**config.mk**
```make
export PLATFORM = ihp-sg13g2
export DESIGN_NAME = combo_programmer
export DESIGN_NICKNAME = d
export VERILOG_FILES = /design/src/rtl/combo_programmer.sv
export SDC_FILE = /design/constraint.sdc
export NUM_CORES = 1
export LEC_CHECK = 0
export BUFFER_PORTS_ARGS = -buffer_cell sg13g2_buf_2
export CELL_PAD_IN_SITES_DETAIL_PLACEMENT = 2
export CELL_PAD_IN_SITES_GLOBAL_PLACEMENT = 2
export CORE_MARGIN = 24
export CORE_UTILIZATION = 39
export DETAILED_ROUTE_END_ITERATION = 12
export PLACE_DENSITY = 0.85
export REMOVE_ABC_BUFFERS = 1
export SYNTH_ARGS = -nofsm -noshare
export SYNTH_HDL_FRONTEND = slang
export SYNTH_SLANG_ARGS = --single-unit
```
**constraint.sdc**
```tcl
create_clock -name clk -period 2.6 [get_ports clk]
set_input_delay 0.78 -clock clk [delete_from_list [all_inputs] [get_ports clk]]
set_output_delay 0.78 -clock clk [all_outputs]
set_load 0.01 [all_outputs]
```
**src/rtl/combo_programmer.sv**
```systemverilog
// combo_programmer
//   Lets the user enter a new four-digit lock combination (digits 0/1/2 from
//   buttons b0/b1/b2) while the lock is unlocked, asks for it a second time
//   as confirmation, and only then commits it to the code register.
//
// Ports
//   clk         system clock (rising edge), shared with button pulsers and lock
//   rst         synchronous active-high reset
//   prog_en     level, high while the lock is unlocked; programming allowed only then
//   prog_start  one-cycle pulse requesting entry of a new combination
//   b0, b1, b2  one-cycle button pulses, digit value 0, 1, 2
//   code        stored combination (digit 1 in [7:6]), registered
//   code_wr     one-cycle strobe in the cycle a new value first appears on code
//   state       4-bit FSM state for the seven-segment display
//   err         high while in ERR
//   busy        high whenever state is not IDLE
module combo_programmer #(
    parameter int unsigned TIMEOUT      = 8,
    parameter logic [7:0]  DEFAULT_CODE = 8'b00_01_10_00
) (
    input  logic       clk,
    input  logic       rst,
    input  logic       prog_en,
    input  logic       prog_start,
    input  logic       b0,
    input  logic       b1,
    input  logic       b2,
    output logic [7:0] code,
    output logic       code_wr,
    output logic [3:0] state,
    output logic       err,
    output logic       busy
);

    typedef enum logic [3:0] {
        S_IDLE = 4'd0,
        S_E1   = 4'd1,
        S_E2   = 4'd2,
        S_E3   = 4'd3,
        S_E4   = 4'd4,
        S_C1   = 4'd5,
        S_C2   = 4'd6,
        S_C3   = 4'd7,
        S_C4   = 4'd8,
        S_DONE = 4'd9,
        S_ERR  = 4'd10
    } state_t;

    // The counter only needs to hold 0..TIMEOUT-1: the last value triggers the exit.
    localparam int unsigned      CNT_W    = (TIMEOUT < 2) ? 1 : $clog2(TIMEOUT);
    localparam logic [CNT_W-1:0] CNT_LAST = CNT_W'(TIMEOUT - 1);

    state_t           state_q, state_d;
    logic [7:0]       shadow_q, shadow_d;
    logic [CNT_W-1:0] cnt_q, cnt_d;
    logic [7:0]       code_q, code_d;
    logic             code_wr_q, code_wr_d;
    logic             err_q, err_d;
    logic             busy_q, busy_d;

    logic [1:0] npress;
    logic       valid_press;
    logic       multi_press;
    logic [1:0] press_digit;
    logic [1:0] slot;
    logic       timed_out;

    function automatic logic [7:0] put_digit(input logic [7:0] s, input logic [1:0] idx,
                                             input logic [1:0] d);
        logic [7:0] r;
        r = s;
        case (idx)
            2'd0:    r[7:6] = d;
            2'd1:    r[5:4] = d;
            2'd2:    r[3:2] = d;
            default: r[1:0] = d;
        endcase
        return r;
    endfunction

    function automatic logic [1:0] get_digit(input logic [7:0] s, input logic [1:0] idx);
        logic [1:0] r;
        case (idx)
            2'd0:    r = s[7:6];
            2'd1:    r = s[5:4];
            2'd2:    r = s[3:2];
            default: r = s[1:0];
        endcase
        return r;
    endfunction

    assign npress      = 2'(b0) + 2'(b1) + 2'(b2);
    assign valid_press = (npress == 2'd1);
    assign multi_press = npress[1];
    assign press_digit = b2 ? 2'd2 : (b1 ? 2'd1 : 2'd0);
    // E1..E4 (1..4) and C1..C4 (5..8) both map to digit slot 0..3 via the low
    // two state bits minus one.
    assign slot        = 2'(state_q[1:0] - 2'd1);
    assign timed_out   = (cnt_q == CNT_LAST);

    always_comb begin
        state_d  = state_q;
        shadow_d = shadow_q;
        cnt_d    = cnt_q;

        case (state_q)
            S_IDLE: begin
                cnt_d = '0;
                if (prog_start && prog_en) state_d = S_E1;
            end
            S_E1, S_E2, S_E3, S_E4: begin
                if (multi_press) begin
                    state_d = S_ERR;
                end else if (valid_press) begin
                    shadow_d = put_digit(shadow_q, slot, press_digit);
                    // E4 + 1 is C1, so a plain increment covers the hand-over.
                    state_d  = state_t'(state_q + 4'd1);
                end else if (timed_out) begin
                    state_d = S_ERR;
                end else begin
                    cnt_d = cnt_q + 1'b1;
                end
            end
            S_C1, S_C2, S_C3, S_C4: begin
                if (multi_press) begin
                    state_d = S_ERR;
                end else if (valid_press) begin
                    if (press_digit == get_digit(shadow_q, slot))
                        state_d = state_t'(state_q + 4'd1);  // C4 + 1 is DONE
                    else
                        state_d = S_ERR;
                end else if (timed_out) begin
                    state_d = S_ERR;
                end else begin
                    cnt_d = cnt_q + 1'b1;
                end
            end
            S_DONE: state_d = S_IDLE;
            S_ERR: begin
                // Presses are deliberately ignored here; only time gets us out.
                if (timed_out) state_d = S_IDLE;
                else           cnt_d   = cnt_q + 1'b1;
            end
            default: state_d = S_IDLE;
        endcase

        // Losing unlock aborts whatever is in flight, including ERR and DONE.
        if (state_q != S_IDLE && !prog_en) state_d = S_IDLE;

        // Every accepted press changes state, so a state change covers both
        // "state entry" and "press" as counter-clear events.
        if (state_d != state_q) cnt_d = '0;

        // DONE is only ever reached from C4, so state_d == DONE means entry.
        code_wr_d = (state_d == S_DONE);
        code_d    = code_wr_d ? shadow_q : code_q;
        err_d     = (state_d == S_ERR);
        busy_d    = (state_d != S_IDLE);
    end

    always_ff @(posedge clk) begin
        if (rst) begin
            state_q   <= S_IDLE;
            shadow_q  <= '0;
            cnt_q     <= '0;
            code_q    <= DEFAULT_CODE;
            code_wr_q <= 1'b0;
            err_q     <= 1'b0;
            busy_q    <= 1'b0;
        end else begin
            state_q   <= state_d;
            shadow_q  <= shadow_d;
            cnt_q     <= cnt_d;
            code_q    <= code_d;
            code_wr_q <= code_wr_d;
            err_q     <= err_d;
            busy_q    <= busy_d;
        end
    end

    assign code    = code_q;
    assign code_wr = code_wr_q;
    assign state   = state_q;
    assign err     = err_q;
    assign busy    = busy_q;

endmodule

```
**ihp-sg13g2_excerpts/config.mk**
```make
# Some lines of ihp-sg13g2/config.mk
# A value set with ?= is a default, which the design's own settings replace.
export DONT_USE_CELLS += \
sg13g2_lgcp_1 \
sg13g2_sighold \
sg13g2_slgcp_1 \
sg13g2_dfrbp_2
export IO_PLACER_V ?= Metal2
export IO_PLACER_H ?= Metal3
export MIN_ROUTING_LAYER    ?= Metal2
export MAX_ROUTING_LAYER    ?= Metal5
```
**ihp-sg13g2_excerpts/tech.lef**
```lef
# Some lines of ihp-sg13g2/lef/sg13g2_tech.lef
LAYER Metal1
  TYPE ROUTING ;
  DIRECTION HORIZONTAL ;
  PITCH 0.42 ;
  WIDTH 0.16 ;
END Metal1
LAYER Metal2
  TYPE ROUTING ;
  DIRECTION VERTICAL ;
  PITCH 0.48 ;
  WIDTH 0.20 ;
END Metal2
LAYER Metal3
  TYPE ROUTING ;
  DIRECTION HORIZONTAL ;
  PITCH 0.42 ;
  WIDTH 0.20 ;
END Metal3
LAYER Metal4
  TYPE ROUTING ;
  DIRECTION VERTICAL ;
  PITCH 0.48 ;
  WIDTH 0.20 ;
END Metal4
LAYER Metal5
  TYPE ROUTING ;
  DIRECTION HORIZONTAL ;
  PITCH 0.42 ;
  WIDTH 0.20 ;
END Metal5
# Some lines of ihp-sg13g2/lef/sg13g2_stdcell.lef
SITE CoreSite
  CLASS CORE ;
  SIZE 0.48 BY 3.78 ;
END CoreSite
```
**ihp-sg13g2_excerpts/setRC.tcl**
```tcl
# Some lines of ihp-sg13g2/setRC.tcl
# Resistance in kohm and capacitance in pF, per um of wire. Final timing uses extracted values instead.
set_layer_rc -layer Metal2 -resistance 2.53519E-03 -capacitance 1.69121E-04
set_layer_rc -layer Metal3 -resistance 1.54329E-03 -capacitance 1.82832E-04
set_layer_rc -layer Metal4 -resistance 6.31424E-04 -capacitance 1.66454E-04
set_layer_rc -layer Metal5 -resistance 6.84051E-04 -capacitance 8.57431E-05
set_wire_rc -signal -resistance 2.07259E-03 -capacitance 1.73072E-04
set_wire_rc -clock -resistance 2.48603E-03 -capacitance 1.44812E-04
```
**ihp-sg13g2_excerpts/cells.lib**
```liberty
/* Parts of the Liberty data used for synthesis and timing (excerpt, values as in the source). It
   holds, for a selection of cell families, the type with the most instances after synthesis (run
   1). It also covers part of the worst setup path after synthesis (run 1). Delay tables are given
   for some arcs of that path. Where several tables fit an arc's edges, the slowest sets its delay;
   tables that set no delay on this path are left out. Everything else is left out. */
/* ihp-sg13g2/lib/sg13g2_stdcell_typ_1p20V_25C.lib */
library (sg13g2_stdcell_typ_1p20V_25C) {
  delay_model : table_lookup;
  capacitive_load_unit (1,pf);
  leakage_power_unit : "1pW";
  time_unit : "1ns";
  voltage_unit : "1V";
  nom_temperature : 25;
  nom_voltage : 1.2;
  operating_conditions (sg13g2_stdcell_typ_1p20V_25C) {
    process : 1;
    temperature : 25;
    voltage : 1.2;
  }
  lu_table_template (TIMING_DELAY_7x7ds1) {
    variable_1 : input_net_transition;
    variable_2 : total_output_net_capacitance;
  }
  cell (sg13g2_a21o_1) {
    area : 12.7008;
    pin (X) {
      direction : "output";
      function : "((A1*A2)+B1)";
      timing () {
        related_pin : "B1";
        timing_sense : positive_unate;
        timing_type : combinational;
        when : "(A1 * !A2)";
        cell_fall (TIMING_DELAY_7x7ds1) {
          index_1 ("0.0186, 0.0966, 0.174, 0.3294, 0.6408, 1.263, 2.5074");
          index_2 ("0.001, 0.0234, 0.039, 0.0648, 0.108, 0.18, 0.3");
          values ( \
            "0.0901402, 0.154753, 0.190701, 0.248833, 0.345181, 0.505336, 0.771759", \
            "0.12255, 0.187535, 0.223801, 0.282021, 0.378277, 0.538487, 0.805015", \
            "0.146158, 0.212662, 0.249121, 0.307515, 0.404032, 0.564307, 0.83072", \
            "0.180788, 0.24963, 0.286374, 0.344934, 0.441959, 0.602351, 0.869126", \
            "0.228856, 0.303456, 0.340949, 0.39918, 0.496167, 0.656833, 0.923722", \
            "0.291131, 0.376099, 0.414691, 0.472539, 0.569275, 0.729958, 0.997325", \
            "0.370661, 0.475097, 0.517637, 0.578478, 0.676273, 0.835808, 1.10286" \
          );
        }
      }
    }
    pin (A1) {
      direction : "input";
      capacitance : 0.00271758;
    }
    pin (A2) {
      direction : "input";
      capacitance : 0.00280734;
    }
    pin (B1) {
      direction : "input";
      capacitance : 0.00263163;
    }
  }
  cell (sg13g2_a21oi_1) {
    area : 9.072;
    cell_leakage_power : 114.477;
    pin (Y) {
      direction : "output";
      function : "!((A1*A2)+B1)";
    }
    pin (A1) {
      direction : "input";
      capacitance : 0.00301392;
    }
    pin (A2) {
      direction : "input";
      capacitance : 0.00304949;
    }
    pin (B1) {
      direction : "input";
      capacitance : 0.00287829;
    }
  }
  cell (sg13g2_dfrbpq_1) {
    area : 48.9888;
    cell_leakage_power : 510.516;
    pin (Q) {
      direction : "output";
      function : "IQ";
    }
    pin (CLK) {
      direction : "input";
      capacitance : 0.00276968;
    }
    pin (D) {
      direction : "input";
      capacitance : 0.00141962;
    }
    pin (RESET_B) {
      direction : "input";
      capacitance : 0.00508666;
    }
    ff (IQ,IQN) {
      clear : "RESET_B'";
      clocked_on : "CLK";
      next_state : "D";
    }
  }
  cell (sg13g2_mux2_1) {
    area : 18.144;
    cell_leakage_power : 246.339;
    pin (X) {
      direction : "output";
      function : "(!S*A0)+(S*A1)";
    }
    pin (A0) {
      direction : "input";
      capacitance : 0.00278055;
    }
    pin (A1) {
      direction : "input";
      capacitance : 0.00288461;
    }
    pin (S) {
      direction : "input";
      capacitance : 0.00505031;
    }
  }
  cell (sg13g2_nand2_1) {
    area : 7.2576;
    cell_leakage_power : 81.2456;
    pin (Y) {
      direction : "output";
      function : "!(A*B)";
    }
    pin (A) {
      direction : "input";
      capacitance : 0.00288593;
    }
    pin (B) {
      direction : "input";
      capacitance : 0.00297812;
    }
  }
  cell (sg13g2_nor2b_1) {
    area : 9.072;
    cell_leakage_power : 130.258;
    pin (Y) {
      direction : "output";
      function : "!(A+!B_N)";
    }
    pin (A) {
      direction : "input";
      capacitance : 0.00292348;
    }
    pin (B_N) {
      direction : "input";
      capacitance : 0.00226593;
    }
  }
  cell (sg13g2_nor3_2) {
    area : 16.3296;
    pin (Y) {
      direction : "output";
      function : "!(A+B+C)";
      timing () {
        related_pin : "A";
        timing_sense : negative_unate;
        timing_type : combinational;
        cell_rise (TIMING_DELAY_7x7ds1) {
          index_1 ("0.0186, 0.0966, 0.174, 0.3294, 0.6408, 1.263, 2.5074");
          index_2 ("0.001, 0.0468, 0.078, 0.1296, 0.216, 0.36, 0.6");
          values ( \
            "0.0698204, 0.274513, 0.411829, 0.638429, 1.01783, 1.65016, 2.70379", \
            "0.0948904, 0.301871, 0.439684, 0.66699, 1.04692, 1.67923, 2.73304", \
            "0.109775, 0.323608, 0.461461, 0.688967, 1.06903, 1.70201, 2.75691", \
            "0.128533, 0.362803, 0.502901, 0.731004, 1.11134, 1.74478, 2.79978", \
            "0.149125, 0.428172, 0.57874, 0.814054, 1.19694, 1.83053, 2.88534", \
            "0.168562, 0.527175, 0.698296, 0.957682, 1.35908, 2.00138, 3.05584", \
            "0.199321, 0.666973, 0.881741, 1.18385, 1.63132, 2.31513, 3.39595" \
          );
        }
      }
    }
    pin (A) {
      direction : "input";
      capacitance : 0.00575969;
    }
    pin (B) {
      direction : "input";
      capacitance : 0.0057518;
    }
    pin (C) {
      direction : "input";
      capacitance : 0.00557185;
    }
  }
}
```
Word-level counts from Yosys, hierarchy flattened
Cells that the tools add are included.
{ "word_totals": {"regBits": 26, "latch_bits": 0, "mem_bits_rw": 0, "romBits": 0, "output_inout_bits": 15, "word_cells": 74, "mem_count": 0} }
{ "op_classes": {"add_sub_neg": 5, "mul": 0, "n_div": 0, "order_cmp": 0, "n_eq_ne": 19, "n_shift": 0, "mux": 20, "bitwise_logic": 2, "reduce_logical": 18} }
{ "ops": {"columns": ["operator", "count"], "rows": [
  ["4-bit 2-to-1 mux", 9],
  ["4-bit by 3-bit equality test with 1-bit output, second input constant", 4],
  ["4-bit equality test, second input constant", 4],
  ["4-bit case mux with 4 select lines", 1],
  ["4-bit AND reduction", 4],
  ["3-bit 2-to-1 mux", 3],
  ["3-bit case mux with 3 select lines", 1],
  ["4-bit by 2-bit equality test with 1-bit output, second input constant", 2],
  ["2-bit 2-to-1 mux", 4],
  ["4-bit nonzero test", 2],
  ["4-bit OR reduction", 2],
  ["8-bit OR reduction", 1],
  ["2-bit case mux with 3 select lines", 1],
  ["4-bit by 1-bit adder with 4-bit output, second input constant", 1],
  ["2-bit by 1-bit equality test with 1-bit output, second input constant", 2],
  ["4-bit by 1-bit equality test with 1-bit output, second input constant", 1],
  ["4-bit logical NOT", 1],
  ["2-bit inequality test, second input constant", 2],
  ["4-bit inequality test", 1],
  ["3-bit by 1-bit adder with 3-bit output, second input constant", 1],
  ["3-bit equality test, second input constant", 1],
  ["3-bit AND reduction", 1],
  ["3-bit nonzero test", 1],
  ["3-bit OR reduction", 1],
  ["other kinds (11)", 13]
]} }

Logic depth before layout (Yosys ltp)
Gate-level depths: netlist (run 1).
{ "logic_depth": {"word_depth": 14, "mapped_depth": 10} }

Least setup slack after synthesis (run 1)
Ideal clock, no wire load.
{ "synth_path": {"path_kind": "in2reg", "start": "in b2", "end": "reg code_q[0], in the netlist code[0]", "t_arrival_ns": 2.215, "required_time_ns": 2.478, "setup_slack_ns": 0.263, "cell_stages": 8, "path_buffers": 1, "path_cell_list": "buf_8 -> nor3_2 -> a21oi_1 -> a21o_1 -> a221oi_1 -> nand2_2 -> nor4_2 -> mux2_1"} }
{ "synth_via": {"elab_chain_len": 8, "elab_cells_between_ends": 12} }
{ "synth_rtl": {"columns": ["item", "line", "rtl"], "rows": [
  ["from (decl)", "27", "input logic b2,"],
  ["parallel branches: the longest is 5 deep, another holds 2-bit by 1-bit adder with 2-bit output", null, null],
  ["4-bit case mux with 4 select lines (*)", "106", "case (state_q)"],
  ["4-bit 2-to-1 mux (*)", "148", "if (state_q != S_IDLE && !prog_en) state_d = S_IDLE;"],
  ["4-bit equality test (*)", "155", "code_wr_d = (state_d == S_DONE);"],
  ["to (signal assigned)", "174", "code_q <= code_d;"],
  ["to (decl)", "56", "logic [7:0] code_q, code_d;"]
]} }
Mark *: on every way between the ends.
A chain may end at the register's enable or synchronous reset.

Worst setup path after layout (run 1)
{ "layout_path": {"start": "in b1", "end": "reg cnt_q[2]"} }
{ "layout_via": {"elab_chain_len": 10, "elab_cells_between_ends": 18} }
{ "layout_rtl": {"columns": ["item", "line", "rtl"], "rows": [
  ["from (decl)", "26", "input logic b1,"],
  ["parallel branches: the longest is 10 deep, another holds 1-bit by 1-bit adder with 2-bit output", null, null],
  ["to (signal assigned)", "173", "cnt_q <= cnt_d;"],
  ["to (decl)", "55", "logic [CNT_W-1:0] cnt_q, cnt_d;"]
]} }
Several ways; the timed one is not identified.

Cells and area after synthesis (run 1), for the excerpt's cell types
{ "synth_cells_by_type": {"columns": ["cell", "count", "total_area_um2"], "rows": [
  ["dfrbpq_1", 26, 1273.7],
  ["a21oi_1", 23, 208.7],
  ["nor2b_1", 19, 172.4],
  ["nand2_1", 16, 116.1],
  ["mux2_1", 11, 199.6],
  ["a21o_1", 4, 50.8],
  ["nor3_2", 1, 16.3],
  ["other types (25)", 110, 1179.2],
  ["total", 210, 3216.8]
]} }

Worst setup path after synthesis (run 1), arc by arc
Ideal clock, no wire load.
{ "synth_launch": {"path_kind": "in2reg", "input_arrival_ns": 0.7800} }
{ "synth_arcs": {"columns": ["cell", "arc", "edges", "input_transition_ns", "fanout", "output_load_pF", "cell_delay_ns", "t_out_ns"], "rows": [
  ["buf_8", "A->X", "fall->fall", 0.0000, 6, 0.0242, 0.0623, 0.8423],
  ["nor3_2", "A->Y", "fall->rise", 0.0240, 8, 0.0234, 0.1717, 1.0140],
  ["a21oi_1", "A2->Y", "rise->fall", 0.1814, 1, 0.0026, 0.1010, 1.1150],
  ["a21o_1", "B1->X", "fall->fall", 0.0558, 1, 0.0029, 0.1112, 1.2262],
  ["a221oi_1", "B1->Y", "fall->rise", 0.0278, 6, 0.0211, 0.2790, 1.5051],
  ["nand2_2", "A->Y", "rise->fall", 0.3288, 2, 0.0088, 0.1077, 1.6128],
  ["nor4_2", "B->Y", "fall->rise", 0.0845, 8, 0.0408, 0.3674, 1.9803],
  ["mux2_1", "S->X", "rise->fall", 0.3973, 1, 0.0014, 0.2348, 2.2151]
]} }
{ "synth_path_end": {"t_arrival_ns": 2.2151, "required_time_ns": 2.4779, "setup_slack_ns": 0.2628} }

==> impl_metrics.py, run 1 <==
metrics = {
    "logic_synthesis": {
        "ys_seq_elements": 26,
        "synthCells": 210,
        "synth_cell_types": 32,
        "avgSynthCellArea_um2": 15.3,
        "syn_area_um2": 3220,
        "yosysWarnings": 1,
        "yosysSeqAreaShare_pct": 39.6,
    },
    "finish": {
        "fillCellCount": 555,
        "drive_above_1_share_pct": 10.7,
        "finalNetCount": 277,
        "synthToLayoutAreaGrowth_pct": 14.2,
        "antennaDiodeCount": 0,
        "finish.instance_area_um2": 3670,
    },
    "global_route": {
        "grt_max_degree": 9,
        "grt_pass1_vias": 1810,
        "groute.layer.metal3.usage_pct": 8.22,
        "grtUsagemetal4_pct": 0,
        "metal2_usage_pct": 13.1,
        "grt_usage_pct": 5.20,
        "antenna_found_initial": 0,
        "gr-total-overflow": 0,
        "busiest_layer": "Metal2",
        "grt_pass1_wl_um": 11600,
    },
    "floorplanning": {
        "rows": 23,
        "die-area_um2": 19300,
        "die_h_um": 139,
        "initial_core_util_pct": 40.8,
        "boundaryPins": 22,
        "nWellTaps": 0,
        "core-area_um2": 7890,
        "die_w_um": 139,
    },
    "clock_network": {
        "clkLatencyLatePin_ns": 0.20,
        "cts.clk_slew.worst_paths_ns": 0.05,
        "cts_tree": "done",
        "cts_sinks": 26,
        "cts-root-buf": "buf_4",
        "hold_buffers": 0,
        "postCtsSetupBuffers": 0,
        "postCtsResizedCells": 0,
        "htreeDepth": 2,
        "cts_buffer_depth": 2,
        "cts_buffers": 5,
    },
    "sta": {
        "post-route-period-util_pct": 87.7,
        "hold_viol": 0,
        "worst_pin_slew_ns": 0.312,
        "rsz0062_at_grt": "no",
        "finClkSkew_ns": 0.00656,
        "post-route-min-period_ns": 2.28,
        "fin_ws_ns": 0.321,
        "drv_fanout": 0,
        "fmax_ghz": 0.439,
        "final_max_slew_viol_count": 0,
        "setup_tns_ns": 0,
        "setup-violations-final": 0,
        "relSlewSlack_pct": 87.5,
    },
    "placement": {
        "gp_congestion": 0.493,
        "place_ws_ns": 0.139,
        "dp_hpwl_um": 5780,
        "io_buffers": 21,
        "placed_area_um2": 3590,
    },
    "run_status": {
        "status": "completed",
    },
    "drt": {
        "wl_metal3_um": 3360,
        "drt_iter0_markers": 130,
        "drt_wl_total_um": 7270,
        "drc": 0,
        "drtPass1Iterations": 6,
        "ant_nets": 0,
        "wl_metal2_um": 3840,
        "vias": 1652,
        "routedWlPerCell_um": 26.9,
        "route.metal4.wl_um": 67,
        "via_per_inst": 6.12,
    },
    "setup_path": {
        "worst-path-max-fanout": 6,
        "endpoint_kind": "flip-flop",
        "critPathKind": "in2reg",
        "worst_ep_required_time_ns": 2.65,
        "startpoint_type": "primary input",
        "cp.arrival_ns": 2.32,
        "ff2ff_setup_slack_ns": 0.58,
    },
    "power": {
        "p_per_area_nw_per_um2": 326,
        "p_leak_nw": 265,
        "vdd_ir_drop_max_mv": 3.01,
    },
    "run": {
        "maxCapViolCount": 0,
    },
    "min_path": {
        "hp-class": "reg2reg",
    },
}
state kept, by name, indices dropped and copies added (netlist names):
register and flops:
busy 1, code 8, code_wr 1, cnt_q 3, state 4, shadow_q 8
err 1
report_power, final:
group / total [W] / switching (W) / internal (W)
Clock: 0.000161 / 0.0000874 / 0.0000735
Combinational: 0.000415 / 0.000241 / 0.000174
Sequential: 0.000621 / 0.0000321 / 0.000588
kinds of logic (layout without fill, tap and decap cells):
kind of cell,Yosys count,count (layout),share of synthesized area (%)
AO/OA/AOI/OAI,46,46,14.5
XOR/XNOR,4,4,1.80
buffers and inverters,23,58,6.26
flip-flops,26,26,39.6
multiplexers,14,14,9.76
other,1,26,0.226
AND/OR/NAND/NOR,96,96,27.9
through the flow:
step | util (%) | power (W) | hold slack, ns | std cells
finish | 46.6 | 0.00120 | 0.308 | 270
global route | 46.6 | 0.00126 | 0.341 | 270
CTS | 46.6 | 0.00120 | 0.316 | 270
detailed placement | 45.5 | 0.00104 | 0.301 | 263
global placement | 45.5 | 0.00103 | 0.297 | 263
floorplan | - | 0.000895 | 0.273 | 221
path summary, 6_finish.rpt:
kind	cells past startpoint	endpoint	from
setup / recovery	10	cnt_q[2]	b1
hold / removal	2	cnt_q[2]	cnt_q[2]
setup reg to reg	9	cnt_q[2]	state[1]
hold reg to reg	2	cnt_q[2]	cnt_q[2]
synth_stat cells:
library cell	count	area [µm²]
dfrbpq_1	26	1270
a21oi_1	23	209
nor2b_1	19	172
nand2_1	16	116
mux2_1	11	200
o21ai_1	10	90.7
inv_1	9	49.0
nand2b_1	9	81.6
or2_1	9	81.6
buf_1	8	58.1
nand3_1	8	72.6
nor4_1	8	87.1
nor2_1	7	50.8
a221oi_1	5	72.6
or3_1	5	63.5
a21o_1	4	50.8
a22oi_1	4	43.4
nor3_1	4	36.3
and2_1	3	27.2
mux4_1	3	114
nand4_1	3	32.7
buf_2	2	18.1
buf_4	2	29.0
buf_8	2	47.2
xnor2_1	2	29.0
xor2_1	2	29.0
and3_1	1	12.7
nand2_2	1	10.9
nand3b_1	1	12.7
nor3_2	1	16.3
nor4_2	1	21.8
tiehi	1	7.26
critical path, stage by stage:
cell	delay, ns
buf_2	0.09
buf_1	0.14
nor4_1	0.14
a22oi_1	0.10
a21o_1	0.14
a221oi_1	0.24
buf_1	0.19
a21o_1	0.13
nand4_1	0.18
nor4_1	0.19
cell type report:
type	instances	area, µm²	share of cell area, %
tie cells	26	189	5.14
flip-flops and latches	26	1270	34.7
multi-input cells	160	1730	47.2
repair buffers	42	343	9.34
inverters	9	49.0	1.33
clock inverters	2	10.9	0.296
clock buffers	5	72.6	1.98
per-layer routing:
metal   vias up  share of wire (%)
Metal1      856                  -
Metal2      772                 53
Metal3       24                 46
Metal4        0               0.92
Metal5        -                  0
cell usage in the layout, fill, tap and decap left out:
cell type  count
nor3_2         1
nand3_1        8
nand2_2        1
mux2_1        11
nand3b_1       1
nand4_1        3
or2_1          9
buf_1         21
dfrbpq_1      26
xor2_1         2
a21oi_1       23
and2_1         3
buf_2         21
nor2b_1       19
nor4_1         8
o21ai_1       10
and3_1         1
buf_4          5
mux4_1         3
xnor2_1        2
nor2_1         7
nand2b_1       9
tiehi         26
a21o_1         4
inv_1         11
nor4_2         1
nor3_1         4
a221oi_1       5
a22oi_1        4
nand2_1       16
or3_1          5
Note: power is estimated with default switching activity, not from simulation.
==> inputs of run 2 (changes only) <==
--- a/config.mk
+++ b/config.mk
@@ -5,13 +5,14 @@
 export SDC_FILE = /design/constraint.sdc
 export NUM_CORES = 1
 export LEC_CHECK = 0
+export ABC_AREA = 1
 export BUFFER_PORTS_ARGS = -buffer_cell sg13g2_buf_2
 export CELL_PAD_IN_SITES_DETAIL_PLACEMENT = 2
 export CELL_PAD_IN_SITES_GLOBAL_PLACEMENT = 2
 export CORE_MARGIN = 24
-export CORE_UTILIZATION = 39
+export CORE_UTILIZATION = 36
 export DETAILED_ROUTE_END_ITERATION = 12
-export PLACE_DENSITY = 0.85
+export PLACE_DENSITY = 0.83
 export REMOVE_ABC_BUFFERS = 1
 export SYNTH_ARGS = -nofsm -noshare
 export SYNTH_HDL_FRONTEND = slang
==> impl_metrics.py, run 2 <==
metrics = {
    "finish": {
        "antennaDiodeCount": 0,
        "finalNetCount": 268,
        "drive_above_1_share_pct": 19.5,
        "final_common_cell": "nand2_1",
        "synthToLayoutAreaGrowth_pct": 14.2,
        "final_cell_mix": "nand2_1 (40), nor2_1 (26), dfrbpq_1 (26), tiehi (26), inv_1 (22)",
        "fin_util_pct": 44.2,
    },
    "setup_path": {
        "critPathKind": "in2reg",
        "endpoint_kind": "flip-flop",
        "rr_endpoint": "code[6]",
        "startpoint_type": "primary input",
        "cp.arrival_ns": 2.14,
        "worst-path-max-fanout": 7,
        "cp_slowest_stage_delay_ns": 0.20,
        "crit_start": "b2",
        "rr_startpoint": "state[0]",
        "crit_chain": "buf_2 -> nor2_1 -> a21oi_1 -> nor2_2 -> nand2_1 -> nand2_1 -> nand2_1 -> nand2_1 -> nand3_1 -> nand2_2 -> nor2_2 -> nand2_2 -> buf_1 -> nor2_2 -> nor3_2",
        "cp_slowest_cell": "buf_1",
        "timing.critical_path.depth": 15,
        "cpMostUsedCell": "nand2_1",
        "cpLargestDelayFamily": "simple AND/OR/NAND/NOR gates",
        "crit_path_end": "code[6]",
        "r2r_cells": 17,
        "cp_num_buf_inv": 2,
        "ff2ff_setup_slack_ns": 0.65,
        "worst_ep_required_time_ns": 2.67,
    },
    "drt": {
        "drtPass1Iterations": 4,
        "via_per_inst": 5.52,
        "drc": 0,
        "vias": 1442,
        "ant_nets": 0,
        "drt_wl_total_um": 6330,
        "drt_iter0_markers": 80,
        "routedWlPerCell_um": 24.3,
    },
    "logic_synthesis": {
        "synthCells": 208,
        "avgSynthCellArea_um2": 13.8,
        "yosysSeqAreaShare_pct": 44.3,
        "ys_seq_elements": 26,
        "synth_cell_types": 23,
        "ys.flop_type": "dfrbpq_1",
        "yosys.area.top_type_share_pct": 44.3,
        "yosysMostFrequentCell": "nand2_1",
        "ys_top_cells_by_area": "dfrbpq_1 (44%), nand2_1 (10%), nor2_1 (6.6%)",
        "syn_area_um2": 2870,
        "yosysWarnings": 1,
        "yosysTopAreaCell": "dfrbpq_1",
        "ys_top_cells_by_count": "nand2_1 (40), dfrbpq_1 (26), nor2_1 (26)",
    },
    "placement": {
        "dp_hpwl_um": 5210,
        "gp_congestion": 0.487,
        "io_buffers": 21,
    },
    "global_route": {
        "grt_max_degree": 9,
        "grt_usage_pct": 4.80,
        "antenna_found_initial": 0,
        "gr-total-overflow": 0,
        "grt_pass1_wl_um": 10500,
        "grt_pass1_vias": 1683,
    },
    "floorplanning": {
        "die-area_um2": 18900,
        "die_h_um": 137,
        "die_w_um": 137,
        "rows": 22,
        "boundaryPins": 22,
        "core-area_um2": 7420,
        "initial_core_util_pct": 38.7,
        "nWellTaps": 0,
    },
    "sta": {
        "relSlewSlack_pct": 90.7,
        "hold_viol": 0,
        "post-route-period-util_pct": 79.8,
        "rsz0062_at_grt": "no",
        "setup_tns_ns": 0,
        "post-route-min-period_ns": 2.07,
        "final_max_slew_viol_count": 0,
        "fmax_ghz": 0.482,
        "drv_fanout": 0,
        "finClkSkew_ns": 0.00684,
        "setup-violations-final": 0,
        "worst_pin_slew_ns": 0.232,
    },
    "clock_network": {
        "cts_buffers": 5,
        "cts_sinks": 26,
        "cts-root-buf": "buf_4",
        "htreeDepth": 2,
        "clkLatencyLatePin_ns": 0.20,
        "cts.clk_slew.worst_paths_ns": 0.05,
        "postCtsSetupBuffers": 0,
        "cts_tree": "done",
        "cts_buffer_depth": 2,
        "postCtsResizedCells": 0,
        "hold_buffers": 0,
    },
    "min_path": {
        "hp-class": "reg2reg",
    },
    "run_status": {
        "status": "completed",
    },
    "power": {
        "vdd_ir_drop_max_mv": 3.61,
        "p_per_area_nw_per_um2": 418,
        "p_leak_nw": 257,
    },
    "run": {
        "maxCapViolCount": 0,
    },
}
[run 2: cell families after synthesis]
logic type	Yosys count	synth area share (%)
AOI/OAI and AO/OA	33	10.9
xor gates and xnor gates	2	1.01
buffers and inverters	25	6.76
DFF	26	44.3
other	1	0.253
and+or+nand+nor	121	36.8
[run 2: cell type report]
| type | count | area, µm² |
|---|---|---|
| Inverter | 21 | 116 |
| Clock inverter | 2 | 10.9 |
| Sequential cell | 26 | 1270 |
| Tie cell | 26 | 189 |
| Timing Repair Buffer | 25 | 220 |
| Multi-Input combinational cell | 156 | 1400 |
| Fill cell | 546 | 4150 |
| Clock buffer | 5 | 72.6 |
[run 2: worst reg2reg max path: cells and delay by family (launching register included)]
kind          cells  stage delay (ns)
buf+inv           3             0.51
flops             1             0.28
simple gates     14             1.04
[run 2: per-layer routing]
| layer | routed length, µm | global-route usage, % | vias up |
|---|---|---|---|
| Metal1 | - | - | 777 |
| Metal2 | 3190 | 11.2 | 647 |
| Metal3 | 3030 | 8.28 | 18 |
| Metal4 | 114 | 0 | 0 |
| Metal5 | 0 | 0 | - |
[run 2: metrics by stage]
step                      setup WS (ns)  hold slack [ns]  instance area [µm²]  cells  total power (W)
after floorplan                   0.710            0.286                 2980    229          0.00104
after global placement            0.362            0.308                 3200    254          0.00121
after detailed placement          0.331            0.316                 3200    254          0.00122
after CTS                         0.542            0.334                 3280    261          0.00139
after global routing              0.352            0.349                 3280    261          0.00147
final                             0.526            0.324                 3280    261          0.00137
[run 2: worst min path at each step]
stage / startpoint / to / slack (ns) / depth (start not counted)
after detailed placement: shadow_q[0] / shadow_q[0] / 0.32 / 2
after global placement: shadow_q[0] / shadow_q[0] / 0.31 / 2
after CTS: shadow_q[0] / shadow_q[0] / 0.33 / 2
after floorplan: shadow_q[0] / shadow_q[0] / 0.29 / 2
after global routing: shadow_q[0] / shadow_q[0] / 0.35 / 2
final: shadow_q[0] / shadow_q[0] / 0.32 / 2
[run 2: power breakdown]
group          total (W)  switching [W]  internal [W]
clock           0.000164      0.0000906     0.0000736
sequential      0.000701      0.0000492      0.000652
combinational   0.000503       0.000338      0.000165
==> inputs of run 3 (changes only) <==
--- a/config.mk
+++ b/config.mk
@@ -10,9 +10,9 @@
 export CELL_PAD_IN_SITES_DETAIL_PLACEMENT = 2
 export CELL_PAD_IN_SITES_GLOBAL_PLACEMENT = 2
 export CORE_MARGIN = 24
-export CORE_UTILIZATION = 36
+export CORE_UTILIZATION = 33
 export DETAILED_ROUTE_END_ITERATION = 12
-export PLACE_DENSITY = 0.83
+export PLACE_DENSITY = 0.8
 export REMOVE_ABC_BUFFERS = 1
 export SYNTH_ARGS = -nofsm -noshare
 export SYNTH_HDL_FRONTEND = slang
==> constraint.sdc (replaced) <==
create_clock -name clk -period 1.8 [get_ports clk]
set_input_delay 0.54 -clock clk [delete_from_list [all_inputs] [get_ports clk]]
set_output_delay 0.54 -clock clk [all_outputs]
set_load 0.01 [all_outputs]
==> impl_metrics.py, run 3 (synthesis results as in run 2) <==
metrics = {
    "run_status": {
        "status": "completed",
    },
    "clock_network": {
        "cts-root-buf": "buf_4",
        "clkLatencyLatePin_ns": 0.19,
        "htreeDepth": 2,
        "hold_buffers": 0,
        "cts_buffer_depth": 2,
        "cts_buffers": 5,
        "cts.clk_slew.worst_paths_ns": 0.05,
        "cts_tree": "done",
        "cts_sinks": 26,
    },
    "global_route": {
        "gr-total-overflow": 0,
        "grt_pass1_vias": 1636,
        "grt_usage_pct": 4.50,
        "antenna_found_initial": 0,
        "grt_max_degree": 9,
        "grt_pass1_wl_um": 10000,
    },
    "setup_path": {
        "worst_ep_required_time_ns": 1.87,
        "worst-path-max-fanout": 8,
        "endpoint_kind": "flip-flop",
        "crit_chain": "buf_2 -> nor2_2 -> inv_1 -> nor2_2 -> buf_1 -> nand2_1 -> nand2_1 -> nand2_1 -> nand2_1 -> nand3_1 -> nand2_2 -> nor2_2 -> nand2_2 -> buf_4 -> nor2_1 -> nor3_1",
        "startpoint_type": "primary input",
        "cp_num_buf_inv": 4,
        "cpMostUsedCell": "nand2_1",
        "critPathKind": "in2reg",
        "cp_slowest_cell": "nand3_1",
        "cp.arrival_ns": 1.72,
        "r2r_cells": 16,
        "cpLargestDelayFamily": "simple AND/OR/NAND/NOR gates",
        "timing.critical_path.depth": 16,
        "cp_slowest_stage_delay_ns": 0.15,
    },
    "finish": {
        "antennaDiodeCount": 0,
        "final_cell_mix": "nand2_1 (40), tiehi (26), nor2_1 (25), dfrbpq_1 (25)",
        "synthToLayoutAreaGrowth_pct": 18.2,
        "finish.instance_area_um2": 3390,
        "final_common_cell": "nand2_1",
        "fin_util_pct": 40.2,
        "fillCellCount": 611,
        "finalNetCount": 282,
        "drive_above_1_share_pct": 20.0,
    },
    "floorplanning": {
        "boundaryPins": 22,
        "initial_core_util_pct": 34.0,
        "die-area_um2": 20000,
        "core-area_um2": 8450,
        "rows": 24,
        "nWellTaps": 0,
        "die_w_um": 141,
        "die_h_um": 141,
    },
    "sta": {
        "final_max_slew_viol_count": 0,
        "hold_ws_ns": 0.315,
        "fin_ws_ns": 0.145,
        "post-route-min-period_ns": 1.66,
        "drv_fanout": 0,
        "fmax_ghz": 0.604,
        "post-route-period-util_pct": 92.0,
        "rsz0062_at_grt": "no",
        "hold_viol": 0,
        "worst_pin_slew_ns": 0.270,
        "relSlewSlack_pct": 89.2,
        "finClkSkew_ns": 0.00397,
        "setup_tns_ns": 0,
        "setup-violations-final": 0,
    },
    "drt": {
        "drt_wl_total_um": 6240,
        "via_per_inst": 5.35,
        "drt_iter0_markers": 36,
        "ant_nets": 0,
        "drc": 0,
        "drtPass1Iterations": 4,
        "routedWlPerCell_um": 22.7,
        "vias": 1471,
    },
    "placement": {
        "dp_hpwl_um": 5230,
        "placed_area_um2": 3300,
        "io_buffers": 21,
        "place_ws_ns": -0.0703,
        "gp_congestion": 0.477,
    },
    "power": {
        "p_per_area_nw_per_um2": 591,
        "vdd_ir_drop_max_mv": 7.70,
        "p_leak_nw": 316,
    },
    "min_path": {
        "min_delay_path_depth": 2,
        "hp-class": "reg2reg",
    },
    "run": {
        "maxCapViolCount": 0,
    },
}
## run 3: changes by cell type in the layout (fill, tap and decap cells not counted), sizes merged
cell,change
buf,+14
## run 3: final timing paths
| kind | endpoint | slack [ns] | start |
|---|---|---|---|
| setup reg to reg | code[5] | 0.22 | state[0] |
| setup / recovery | code[5] | 0.14 | b2 |
| hold / removal | shadow_q[0] | 0.32 | shadow_q[0] |
| hold reg to reg | shadow_q[0] | 0.32 | shadow_q[0] |
## run 3: area by class of cell
type / count / area (µm²) / share of cell area (%)
Multi-Input combinational cell: 156 / 1400 / 41.3
Tie cell: 26 / 189 / 5.56
Clock buffer: 5 / 72.6 / 2.14
Clock inverter: 2 / 10.9 / 0.321
Inverter: 21 / 116 / 3.42
Sequential cell: 26 / 1280 / 37.6
Timing Repair Buffer: 39 / 330 / 9.73
## run 3: what timing repair did
action	4_1_cts	5_1_grt
resized for setup	0	2
setup buffers	0	1
setup endpoints to repair	0	9
## run 3: worst register-to-register path, stage by stage, from the launching register on
cell and delay [ns]:
dfrbpq_2 0.25, buf_1 0.16, nand2_1 0.10, nor2b_1 0.08
nor2_1 0.05, nand2_1 0.04, nand2_1 0.05, nand2_1 0.04
nand2_1 0.08, nand2_2 0.05, nand3_1 0.13, nand2_2 0.07
nor2_2 0.04, nand2_2 0.05, buf_4 0.13, nor2_1 0.05
nor3_1 0.09
## run 3: per-layer routing
| layer | vias to the layer above | track usage [%] | wire length [µm] |
|---|---|---|---|
| Metal5 | - | 0 | 0 |
| Metal4 | 0 | 0 | 82 |
| Metal3 | 11 | 7.41 | 2880 |
| Metal2 | 653 | 11.0 | 3280 |
| Metal1 | 807 | - | - |
## run 3: stage by stage
stage	std cells	total power [W]
finish	275	0.00201
global route	275	0.00216
CTS	274	0.00204
detailed placement	267	0.00180
global placement	267	0.00178
floorplan	229	0.00150
## run 3: where the power goes
group          total, W  switching (W)  internal [W]
logic          0.000768       0.000498      0.000270
clock network  0.000230       0.000124      0.000106
registers       0.00101      0.0000634      0.000944
total           0.00201       0.000685       0.00132
